**config.mk**
```make
export PLATFORM = ihp-sg13g2
export DESIGN_NAME = pc_sequencer
export DESIGN_NICKNAME = d
export VERILOG_FILES = /design/src/rtl/pc_sequencer.sv
export SDC_FILE = /design/constraint.sdc
export NUM_CORES = 1
export LEC_CHECK = 0
export ABC_AREA = 1
export ABC_CLOCK_PERIOD_IN_PS = 7300
export BUFFER_PORTS_ARGS = -buffer_cell sg13g2_buf_2
export CAP_MARGIN = 20
export CORE_MARGIN = 24
export CORE_UTILIZATION = 35
export DETAILED_ROUTE_END_ITERATION = 8
export HOLD_SLACK_MARGIN = 0.08
export PLACE_DENSITY = 0.65
export SYNTH_ARGS = -nofsm -noshare
export SYNTH_HDL_FRONTEND = slang
export SYNTH_SLANG_ARGS = --single-unit
```
**constraint.sdc**
```tcl
create_clock -name CLK -period 7.3 [get_ports CLK]
set_input_delay 0.73 -clock CLK [delete_from_list [all_inputs] [get_ports CLK]]
set_output_delay 0.73 -clock CLK [all_outputs]
set_load 0.005 [all_outputs]
```
**src/rtl/pc_sequencer.sv**
```systemverilog
// Fetch-side PC sequencer: picks the next PC (jump > branch > pending > +4),
// buffers one redirect across non-advancing cycles, counts advances, and halts.
module pc_sequencer #(
  parameter logic [31:0] PC_INIT = 32'h00000000
) (
  input  logic        CLK,
  input  logic        RST,
  input  logic        ihit,
  input  logic        stall,
  input  logic [31:0] pc_out,
  input  logic        jump,
  input  logic [31:0] jump_target,
  input  logic        branch_taken,
  input  logic [31:0] branch_target,
  input  logic        halt,
  output logic [31:0] pc_next,
  output logic        pcWEN,
  output logic        iREN,
  output logic        halted,
  output logic [31:0] fetch_count
);

  typedef enum logic [1:0] {
    S_INIT   = 2'd0,
    S_FETCH  = 2'd1,
    S_HALTED = 2'd2
  } state_t;

  state_t      state_q, state_d;
  logic        pend_v_q, pend_v_d;
  logic [31:0] pend_t_q, pend_t_d;
  logic [31:0] cnt_q, cnt_d;

  logic        adv;
  logic        redir;
  logic [31:0] redir_tgt;
  logic [31:0] seq_pc;

  always_ff @(posedge CLK) begin
    if (RST) begin
      state_q  <= S_INIT;
      pend_v_q <= 1'b0;
      pend_t_q <= '0;
      cnt_q    <= '0;
    end else begin
      state_q  <= state_d;
      pend_v_q <= pend_v_d;
      pend_t_q <= pend_t_d;
      cnt_q    <= cnt_d;
    end
  end

  always_comb begin
    adv       = ihit & ~stall & ~halt;
    redir     = jump | branch_taken;
    redir_tgt = jump ? (jump_target & ~32'd3) : (branch_target & ~32'd3);
    seq_pc    = pc_out + 32'd4;

    state_d  = state_q;
    pend_v_d = pend_v_q;
    pend_t_d = pend_t_q;
    cnt_d    = cnt_q;
    pc_next  = pc_out;
    pcWEN    = 1'b0;
    iREN     = 1'b0;
    halted   = 1'b0;

    case (state_q)
      S_INIT: begin
        pcWEN   = 1'b1;
        pc_next = PC_INIT;
        state_d = S_FETCH;
      end
      S_FETCH: begin
        iREN    = 1'b1;
        pc_next = redir ? redir_tgt : (pend_v_q ? pend_t_q : seq_pc);
        if (halt) begin
          state_d  = S_HALTED;
          pend_v_d = 1'b0;
        end else if (adv) begin
          pcWEN    = 1'b1;
          pend_v_d = 1'b0;
          if (cnt_q != '1) cnt_d = cnt_q + 32'd1;
        end else if (redir) begin
          pend_v_d = 1'b1;
          pend_t_d = redir_tgt;
        end
      end
      S_HALTED: begin
        halted = 1'b1;
      end
      default: begin
        state_d = S_INIT;
      end
    endcase

    // Reset is synchronous for state, but outputs show INIT immediately while RST is held.
    if (RST) begin
      pcWEN   = 1'b1;
      pc_next = PC_INIT;
      iREN    = 1'b0;
      halted  = 1'b0;
    end
  end

  assign fetch_count = cnt_q;

endmodule

```
# [Yosys cells after proc, flatten, opt, wreduce, memory -nomap -nowiden]
# Index checks and enable logic that the tools add are counted.
[word_totals] output_inout_bits=67 reg_bits=67
[classes] addsub=2 muxes=18 n_reduce_logical=6 n_eq_ne=4 bitwise_logic=7
[ops] op="$mux 32" count=4
[ops] op="$pmux 32 s2" count=1
[ops] op="$add 32x1->32 const B" count=1
[ops] op="$add 32x3->32 const B" count=1
[ops] op="$ne 32x32->1 const B" count=1
[ops] op="$mux 1" count=10
[ops] op="$reduce_and 4->1" count=2
[ops] op="$pmux 2 s3" count=1
[ops] op="$not 1->1" count=4
[ops] op="$reduce_and 2->1" count=2
[ops] op="$reduce_bool 3->1" count=1
[ops] op="$and 1x1->1" count=2
[ops] op="$eq 2x1->1 const B" count=1
[ops] op="$eq 2x2->1 const B" count=1
[ops] op="$logic_not 2->1" count=1
[ops] op="$mux 2" count=1
[ops] op="$ne 2x2->1 const B" count=1
[ops] op="$pmux 1 s2" count=1
[ops] op="$or 1x1->1" count=1

# [Depth between registers and ports, before layout]
# Gate-level depths: netlist of the first run.
[depth] word_depth=7 ltp_mapped=23 ltp_nobuf=23

# [Worst setup path after synthesis of the first run]
# OpenSTA, ideal clock, no wires.
[synth_path] kind="input port to output port" startpoint="input pc_out[3]" endpoint="output pc_next[30]" cell_stages=22 n_path_buf=0 slack_ns=3.727 required_time_ns=6.570 arrival_time_ns=2.843 path_cell_list="nand2_2 -> nor2_2 -> nand2_2 -> nor2_2 -> nand2_2 -> nor2_2 -> nand2_1 -> nor2b_2 -> nand3_1 -> nor2_2 -> nand2_2 -> nor3_2 -> nand4_1 -> nor3_2 -> nand4_1 -> nor3_2 -> nand2_1 -> xnor2_1 -> o21ai_1 -> nand2_1 -> nand2_1 -> nand2_1"
[synth_via] elab_chain_cells=5
[synth_rtl] item="start, declared" line_no="10" source="input logic [31:0] pc_out,"
[synth_rtl] item="$add 32x3->32" line_no="57" source="seq_pc = pc_out + 32'd4;"
[synth_rtl] item="$mux 32 (2 in series)" line_no="76" source="pc_next = redir ? redir_tgt : (pend_v_q ? pend_t_q : seq_pc);"
[synth_rtl] item="$pmux 32 s2" line_no="68" source="case (state_q)"
[synth_rtl] item="$mux 32" line_no="98" source="if (RST) begin"
[synth_rtl] item="end, declared" line_no="16" source="output logic [31:0] pc_next,"
# No other way between the ends.

# [Worst setup path in the final report of the first run]
[layout_path] startpoint="input pc_out[3]" endpoint="output pc_next[31]"
# Same word-level chain as after synthesis.

==> results.ini, run 1 <==
[clock_network]
cts_root_buffer=buf_8
cts_max_path_buffers=2
clk_pin_slew_ns=0.03
cts_resized=0
cts_setup_buffers=0
cts_sinks=65
h-tree-depth=4
cts_buffers=17
worstSkewPairLatency_ns=0.29
ctsHoldBuffers=0
cts_tree=built

[critical_path]
start_kind=input pin
crit_fanout=5
required_ns=6.57
crit_type=input pin to output pin
cp-end-kind=output pin
cp.arrival_ns=3.53

[sta]
drv_fanout=1
period_needed_ns=4.26
finalCritPeriodShare_pct=58.4
tns_ns=0
finalSetupViolCount=0
rsz0062_at_grt=no
worst_pin_slew_ns=0.447
finalWorstSetupSlack_ns=3.04
final-max-slew-violation-count=0
holdWs_ns=0.289
skew_ns=0.00349
fmax_mhz=235
relSlewSlack_pct=82.2
finalHoldViolations=0

[floorplan]
initial_core_util_pct=35.6
rows=42
core_mm2=0.0256
io_pins=170
die_width_um=209
die_area_mm2=0.0439
tapCellCount=0
die_y_um=209

[detailed_routing]
drc=0
viasPerCell=5.22
routed-wl-metal3_mm=9.23
wl_metal2_mm=13.6
wl_metal4_um=703
num_vias=5485
ant_nets=0
dr.pass1.iters=4
wire_per_inst_um=22.5
dr.first_iter.drc_count=239
wirelength_mm=23.6

[cells_and_area]
nFillCells=1653
final_nets=1140
regArea_mm2=0.00318
final_util_pct=46.7
antennaDiodeCount=0
area_delta_synth_final_pct=31.0
final_area_mm2=0.0119
finalNonFillerCells=1050
multiInputGateArea_mm2=0.00487
drive_above_1_share_pct=19.9

[grt]
use_metal4_pct=0.00987
grt_use_metal3_pct=10.3
gr-total-overflow=0
grt_pass1_wl_mm=36.0
grt_use_metal2_pct=19.2
grt_pass1_vias=5461
antenna_found_initial=0
grt_usage_pct=7.12
top_usage_layer=Metal2
grt_max_degree=17

[logic_synthesis]
ys_seq_area_share_pct=34.9
yosys.area.top_type=dfrbpq_1
synth_common_cells=inv_1, o21ai_1, nand2_1
synth_top_flop_cell=dfrbpq_1
netlist_instances=779
synth-seq-cells=65
synth_warnings=1
yosys.area.top_type_share_pct=34.9
syn_area_mm2=0.00912
yosys.cell_count.top_type=inv_1
synth_cell_types=29
synthTopCellsByArea=dfrbpq_1, o21ai_1, a21oi_1
syn_area_per_cell_um2=11.7

[power]
sequentialPowerShare_pct=45.5
vdd_drop_max_uv=1400
intPower_mw=0.884
clockPowerShare_pct=42.9
cellLeakagePower_nw=901
power.switching_mw=0.218
p_per_area_mw_per_mm2=92.4
pwr-share-comb_pct=11.7
switching_share_pct=19.8
power.total_mw=1.10

[job]
maxCapViolCount=0

[placed_design]
place_inst=1018
hpwl_mm=19.7
place_area_mm2=0.0111
port-buffer-count=165
gp_congestion=0.564
dp_slack_ns=3.05

[run_status]
status=finished with violations
violations=fanout limit

[min_path]
hold_class=flop to flop

## layout make-up
type | count | share of cell area (%)
repair buffers | 223 | 16.1
tie cells | 65 | 3.95
inverters | 124 | 5.65
clock buffers | 17 | 6.27
multi-input cells | 541 | 40.7
flip-flops and latches | 65 | 26.7
clock inverters | 15 | 0.683
## cell families (layout without fill, tap and decap cells)
logic type	Yosys count	after routing	share of synthesized area, %
other	1	65	0.0796
buffers and inverters	172	379	11.7
AO/OA/AOI/OAI	213	213	21.4
multiplexers	2	2	0.398
XOR/XNOR	18	18	2.86
AND/OR/NAND/NOR	308	308	28.7
flip-flops	65	65	34.9
## path summary, 6_finish.rpt
check            startpoint             end  slack (ns)  cells after the start
min reg2reg    pend_t_q[21]    pend_t_q[21]        0.29                      2
max reg2reg  fetch_count[1]  fetch_count[5]        3.87                     18
max               pc_out[3]     pc_next[31]        3.04                     25
min            pend_t_q[21]    pend_t_q[21]        0.29                      2
## critical path, stage by stage
cell     delay, ns
buf_2         0.07
nand2_2       0.07
nor2_2        0.08
nand2_2       0.07
nor2_2        0.07
nand2_2       0.07
nor2_2        0.10
nand2_1       0.08
nor2b_2       0.09
nand3_1       0.17
nor2_2        0.13
nand2_2       0.08
nor3_2        0.16
nand4_1       0.28
nor3_2        0.22
nand4_1       0.29
nor3_2        0.19
nand3_1       0.10
nand2_1       0.05
nand3_1       0.08
nand2_1       0.05
nand2_1       0.05
nand2_1       0.03
nand2_1       0.10
buf_2         0.11
## flip-flops by register name, summed over array words and instances, names as in the netlist
signal / flops
pend_t_q: 30
fetch_count: 32
pend_v_q: 1
state_q: 2
## metal layers
layer / vias to the layer above / part of all wire [%]
Metal4: 2 / 3.0
Metal2: 2362 / 58
Metal3: 112 / 39
Metal1: 3009 / -
Metal5: - / 0.021
## power by group through the flow
stage / sequential [mW] / combinational, mW / clock [mW]
2_1_floorplan: 0.505 / 0.0746 / 0
3_3_place_gp: 0.506 / 0.128 / 0
3_5_place_dp: 0.506 / 0.129 / 0
4_1_cts: 0.501 / 0.129 / 0.483
5_1_grt: 0.502 / 0.146 / 0.498
6_report: 0.502 / 0.129 / 0.473
## placed cells by master, fill, tap and decap left out, drive strengths merged, types with 5 or more instances in the layout
master	n
buf	240
dfrbpq	65
nand2b	52
a22oi	5
nand2	112
xnor2	16
a21oi	93
tiehi	65
nand4	8
inv	139
nor2	72
nor3	21
nand3	32
o21ai	112
(Power assumes the default switching activity.)
==> inputs of run 2 (changes only) <==
ABC_CLOCK_PERIOD_IN_PS = 3800   (was 7300)
PLACE_DENSITY = 0.67   (was 0.65)
clock period = 3.8 ns   (was 7.3 ns; I/O delays follow)
==> run 2 against run 1 <==
The flow still finishes with violations (fanout limit). Combinational power is 91% higher. Clock-buffer cell count stayed put. Via count is 0.31% lower. Final cell count is 0.67% higher. Final area is 0.58% higher. Die area stayed put. Critical path depth is 1 higher. Clock skew is 0.0049 ns higher. Utilization is 0.27 points higher. Global-route usage is 0.074 points higher. Critical endpoint unchanged. Highest routed layer is now Metal4.
==> results.ini, run 2 (synthesis results as in run 1) <==
[clock_network]
worstSkewPairLatency_ns=0.30  ; about the same
cts_max_path_buffers=2  ; unchanged
cts_buffers=17  ; unchanged
h-tree-depth=4  ; unchanged
cts_tree=built
cts_root_buffer=buf_8
clk_pin_slew_ns=0.03  ; about the same
cts_sinks=65  ; unchanged
cts_resized=0  ; unchanged
ctsHoldBuffers=0  ; unchanged

[power]
clockPowerShare_pct=42.8  ; about the same
switching_share_pct=19.6  ; -0.15 points
vdd_drop_max_uv=2710  ; +94%
power.switching_mw=0.415  ; +90%
intPower_mw=1.70  ; +92%
p_per_area_mw_per_mm2=176  ; +91%
pwr-share-comb_pct=11.7  ; about the same
sequentialPowerShare_pct=45.6  ; about the same
cellLeakagePower_nw=892  ; -1.0%

[sta]
skew_ns=0.00843  ; +0.00494 ns
finalCritPeriodShare_pct=89.7
final-max-slew-violation-count=0  ; unchanged
tns_ns=0  ; unchanged
drv_fanout=1  ; unchanged
worst_pin_slew_ns=0.353  ; -0.0943 ns
fmax_mhz=293
rsz0062_at_grt=no
holdWs_ns=0.252  ; -0.0365 ns
relSlewSlack_pct=85.9  ; +3.8 points
finalHoldViolations=0  ; unchanged
period_needed_ns=3.41
finalSetupViolCount=0  ; unchanged

[critical_path]
cp.arrival_ns=3.03  ; -0.50 ns
cp-end-kind=output pin
start_kind=input pin
crit_fanout=5  ; unchanged
crit_type=input pin to output pin
required_ns=3.42  ; -3.15 ns

[cells_and_area]
final_nets=1147  ; +0.61%
final_cell_mix=buf_2, inv_1, o21ai_1, nand2_1, a21oi_1
final_common_cell=buf_2
antennaDiodeCount=0  ; unchanged
nFillCells=1651  ; -0.12%
area_delta_synth_final_pct=31.7
final_area_mm2=0.0120  ; +0.58%
largest_reg_flops=32  ; unchanged
drive_above_1_share_pct=20.0  ; +0.057 points

[detailed_routing]
dr.first_iter.drc_count=271  ; +13%
drc=0  ; unchanged
highest_layer=Metal4
ant_nets=0  ; unchanged
wl_metal2_mm=13.4  ; -1.9%
dr.pass1.iters=4  ; unchanged
wl_metal4_um=528  ; -25%
wirelength_mm=23.6  ; about the same
wire_per_inst_um=22.3  ; -0.76%
viasPerCell=5.17  ; -0.97%
routed-wl-metal3_mm=9.65  ; +4.5%
num_vias=5468  ; -0.31%

[run_status]
status=finished with violations
violations=fanout limit

[placed_design]
hpwl_mm=19.6  ; -0.20%
place_area_mm2=0.0112  ; +0.41%
port-buffer-count=165  ; unchanged
gp_congestion=0.564  ; about the same

[min_path]
hold_class=input pin to flop

[floorplan]
io_pins=170  ; unchanged
rows=42  ; unchanged
core_mm2=0.0256  ; unchanged
die_width_um=209  ; unchanged
die_y_um=209  ; unchanged
tapCellCount=0  ; unchanged
die_area_mm2=0.0439  ; unchanged
initial_core_util_pct=35.6  ; unchanged

[grt]
gr-total-overflow=0  ; unchanged
grt_max_degree=17  ; unchanged
antenna_found_initial=0  ; unchanged
grt_pass1_wl_mm=36.7  ; +1.9%
grt_pass1_vias=5697  ; +4.3%
grt_usage_pct=7.19  ; +0.074 points

[job]
maxCapViolCount=0  ; unchanged

-- run 2: area by class of cell --
cell class | count | area, um2 | share of cell area [%]
Clock buffer | 17 | 749 | 6.24
Inverter | 124 | 675 | 5.62
Timing Repair Buffer | 230 | 1990 | 16.5
Multi-Input combinational cell | 541 | 4870 | 40.5
Sequential cell | 65 | 3180 | 26.5
Clock inverter | 15 | 81.6 | 0.679
Tie cell | 65 | 472 | 3.93
-- run 2: what timing repair did --
action	CTS	global route
setup buffers	0	3
hold endpoints to repair	0	0
setup endpoints to repair	0	3
-- run 2: path summary, 6_finish.rpt --
path / startpoint / endpoint / slack (ns) / cells past startpoint
hold reg to reg: pend_t_q[6] / pend_t_q[6] / 0.29 / 2
setup reg to reg: fetch_count[1] / fetch_count[19] / 0.47 / 19
setup / recovery: pc_out[2] / pc_next[31] / 0.39 / 26
hold / removal: RST / pend_t_q[7] / 0.25 / 2
-- run 2: layer usage --
| metal | up-vias | global-route usage (%) |
|---|---|---|
| Metal1 | 3024 | - |
| Metal2 | 2380 | 18.9 |
| Metal3 | 64 | 10.7 |
| Metal4 | 0 | 0 |
| Metal5 | - | 0 |
-- run 2: critical path, cell delays in order --
cell	delay (ns)
buf_2	0.08
nand2_2	0.07
nor2_2	0.08
nand2_2	0.07
nor2_2	0.07
nand2_2	0.07
nor2_2	0.10
nand2_1	0.08
nor2b_2	0.09
nand3_1	0.17
nor2_2	0.12
nand2_2	0.08
nor3_2	0.17
nand4_1	0.14
buf_2	0.12
nor3_2	0.17
nand4_1	0.21
nor3_2	0.18
nand3_1	0.11
nand2_1	0.05
nand3_1	0.09
nand2_1	0.05
nand2_1	0.05
nand2_1	0.03
nand2_1	0.10
buf_2	0.11
-- run 2: power by group through the flow --
stage	registers, mW	clock network [mW]	logic, mW
finish	0.964	0.905	0.247
global route	0.965	0.953	0.281
CTS	0.964	0.923	0.248
detailed placement	0.972	0	0.246
global placement	0.972	0	0.244
floorplan	0.970	0	0.143
-- run 2: stage by stage --
step / instances / worst slack (ns) / power, mW / util, %
after floorplan: 843 / 0.927 / 1.11 / -
after global placement: 1022 / 0.391 / 1.22 / 43.6
after detailed placement: 1022 / 0.284 / 1.22 / 43.6
after CTS: 1054 / 0.267 / 2.14 / 46.8
after global routing: 1057 / 0.0207 / 2.20 / 46.9
final: 1057 / 0.391 / 2.12 / 46.9
==> inputs of run 3 (changes only) <==
ABC_AREA = not set   (was 1)
==> run 3 against run 2 <==
The run still ends with fanout limit unresolved. Sequential cell count unchanged. Final cell count down 4.2%. Via count grew 9.4%. Sequential share of layout area decreased by 0.96 points. Wire length up 16%. Clock skew decreased by 0.0043 ns. Largest cell class unchanged.
==> results.ini, run 3 <==
[grt]
grt_max_degree=17  ; unchanged
grt_pass1_vias=6072  ; +6.6%
gr-total-overflow=0  ; unchanged
grt_usage_pct=7.79  ; +0.59 points
grt_pass1_wl_mm=40.7  ; +11%
antenna_found_initial=0  ; unchanged

[clock_network]
cts_buffers=17  ; unchanged
ctsHoldBuffers=0  ; unchanged
cts_setup_buffers=0  ; unchanged
cts_sinks=65  ; unchanged
cts_resized=0  ; unchanged
h-tree-depth=4  ; unchanged
cts_root_buffer=buf_8
worstSkewPairLatency_ns=0.30  ; about the same
clk_pin_slew_ns=0.03  ; about the same
cts_max_path_buffers=2  ; unchanged
cts_tree=built

[logic_synthesis]
synth_cell_types=34  ; +17%
netlist_instances=763  ; -2.1%
synth_common_cells=nor2_1, o21ai_1, dfrbpq_1
syn_area_mm2=0.00985  ; +8.0%
synth_top_flop_cell=dfrbpq_1
synthTopCellsByArea=dfrbpq_1, nor2_1, o21ai_1
ys_seq_area_share_pct=32.3  ; -2.6 points
synth-seq-cells=65  ; unchanged
yosys.area.top_type_share_pct=32.3  ; -2.6 points
syn_area_per_cell_um2=12.9  ; +10%
synth_warnings=1  ; unchanged
yosys.area.top_type=dfrbpq_1
yosys.cell_count.top_type=nor2_1

[cells_and_area]
final_cell_mix=buf_2, nor2_1, o21ai_1, dfrbpq_1, tiehi
final_common_cell=buf_2
regArea_mm2=0.00318  ; unchanged
antennaDiodeCount=0  ; unchanged
drive_above_1_share_pct=18.7  ; -1.3 points
nFillCells=1756  ; +6.4%
final_nets=1103  ; -3.8%
largest_reg_flops=32  ; unchanged
finalNonFillerCells=1013  ; -4.2%
area_delta_synth_final_pct=26.5
multiInputGateArea_mm2=0.00587  ; +20%

[sta]
final-max-slew-violation-count=0  ; unchanged
period_needed_ns=2.45  ; -0.957 ns
skew_ns=0.00414  ; -0.00429 ns
fmax_mhz=408  ; +39%
finalCritPeriodShare_pct=64.5  ; -25 points
worst_pin_slew_ns=0.492  ; +0.139 ns
rsz0062_at_grt=no
holdWs_ns=0.280  ; +0.0276 ns
drv_fanout=1  ; unchanged
finalSetupViolCount=0  ; unchanged
relSlewSlack_pct=80.4  ; -5.6 points
finalHoldViolations=0  ; unchanged
tns_ns=0  ; unchanged

[floorplan]
initial_core_util_pct=36.2  ; +0.56 points
core_mm2=0.0272  ; +6.3%
die_y_um=216  ; +3.0%
io_pins=170  ; unchanged
die_width_um=216  ; +3.0%
rows=43  ; +2.4%
die_area_mm2=0.0466  ; +6.2%
tapCellCount=0  ; unchanged

[run_status]
violations=fanout limit
status=finished with violations

[power]
cellLeakagePower_nw=966  ; +8.3%
power.total_mw=2.13  ; +0.84%
p_per_area_mw_per_mm2=171  ; -2.8%
vdd_drop_max_uv=2570  ; -5.2%

[detailed_routing]
num_vias=5984  ; +9.4%
ant_nets=0  ; unchanged
wire_per_inst_um=26.9  ; +21%
dr.first_iter.drc_count=341  ; +26%
viasPerCell=5.91  ; +14%
wirelength_mm=27.3  ; +16%
drc=0  ; unchanged
dr.pass1.iters=4  ; unchanged

[placed_design]
hpwl_mm=22.5  ; +15%
port-buffer-count=165  ; unchanged
place_inst=981  ; -4.0%
gp_congestion=0.555  ; -1.6%

[job]
maxCapViolCount=0  ; unchanged

[critical_path]
cp.arrival_ns=2.07  ; -0.96 ns
crit_type=input pin to output pin
cp-end-kind=output pin
required_ns=3.42  ; about the same
start_kind=input pin
crit_fanout=7  ; +2

[min_path]
hold_class=input pin to flop

[run 3: changes by cell type after synthesis, sizes merged, moves of 27 or more]
cell   before  now
nand2     112   55
a21oi      93   44
mux2        2   34
nor2       72  101
nand4       8   35
o21ai     112   77
inv       124   35
[run 3: worst max-delay path, cell delays in order]
cell and delay, ns:
buf_2 0.09, nand4_1 0.35, nor4_2 0.35, buf_1 0.22
buf_1 0.19, nand4_1 0.16, or3_1 0.18, nand4_1 0.05
buf_2 0.10
[run 3: cells by family after synthesis]
logic type	Yosys count	share of synthesized area [%]
flops	65	32.3
other cells	1	0.0737
xor+xnor	10	1.47
mux	34	6.26
compound gates	155	15.4
buf+inv	105	8.08
simple gates	393	36.4
[run 3: worst paths after layout]
path / end / slack, ns / start / cells past startpoint
setup / recovery: pc_next[26] / 1.35 / pc_out[3] / 9
hold / removal: state_q[0] / 0.28 / halt / 2
setup reg to reg: pend_t_q[31] / 1.93 / state_q[1] / 8
hold reg to reg: pend_t_q[16] / 0.30 / pend_t_q[16] / 2
[run 3: cell type report]
class / instances / area share [%]
clock buffer: 17 / 6.01
sequential: 65 / 25.5
clock inverter: 15 / 0.655
inverter: 35 / 1.53
multi-input combinational: 592 / 47.0
tie: 65 / 3.78
timing repair buffer: 224 / 15.4
[run 3: metrics by stage]
stage,utilization (%),setup WS [ns],area [um2]
2_1_floorplan,-,2.02,10300
3_3_place_gp,42.7,1.37,11600
3_5_place_dp,42.7,1.34,11600
4_1_cts,45.8,1.35,12500
5_1_grt,45.8,1.16,12500
6_report,45.8,1.35,12500
[run 3: report_power, final]
part           total [mW]  switching, mW  internal (mW)
Sequential          0.962        0.00866          0.954
Combinational       0.261          0.153          0.108
Clock               0.910          0.268          0.641
[run 3: metal layers]
metal / track usage [%] / vias up / wire (um) / share of wire [%]
Metal1: - / 3148 / - / -
Metal2: 18.2 / 2715 / 13500 / 49
Metal3: 13.3 / 113 / 13000 / 48
Metal4: 0.0768 / 8 / 732 / 2.7
Metal5: 0.0608 / - / 81 / 0.30
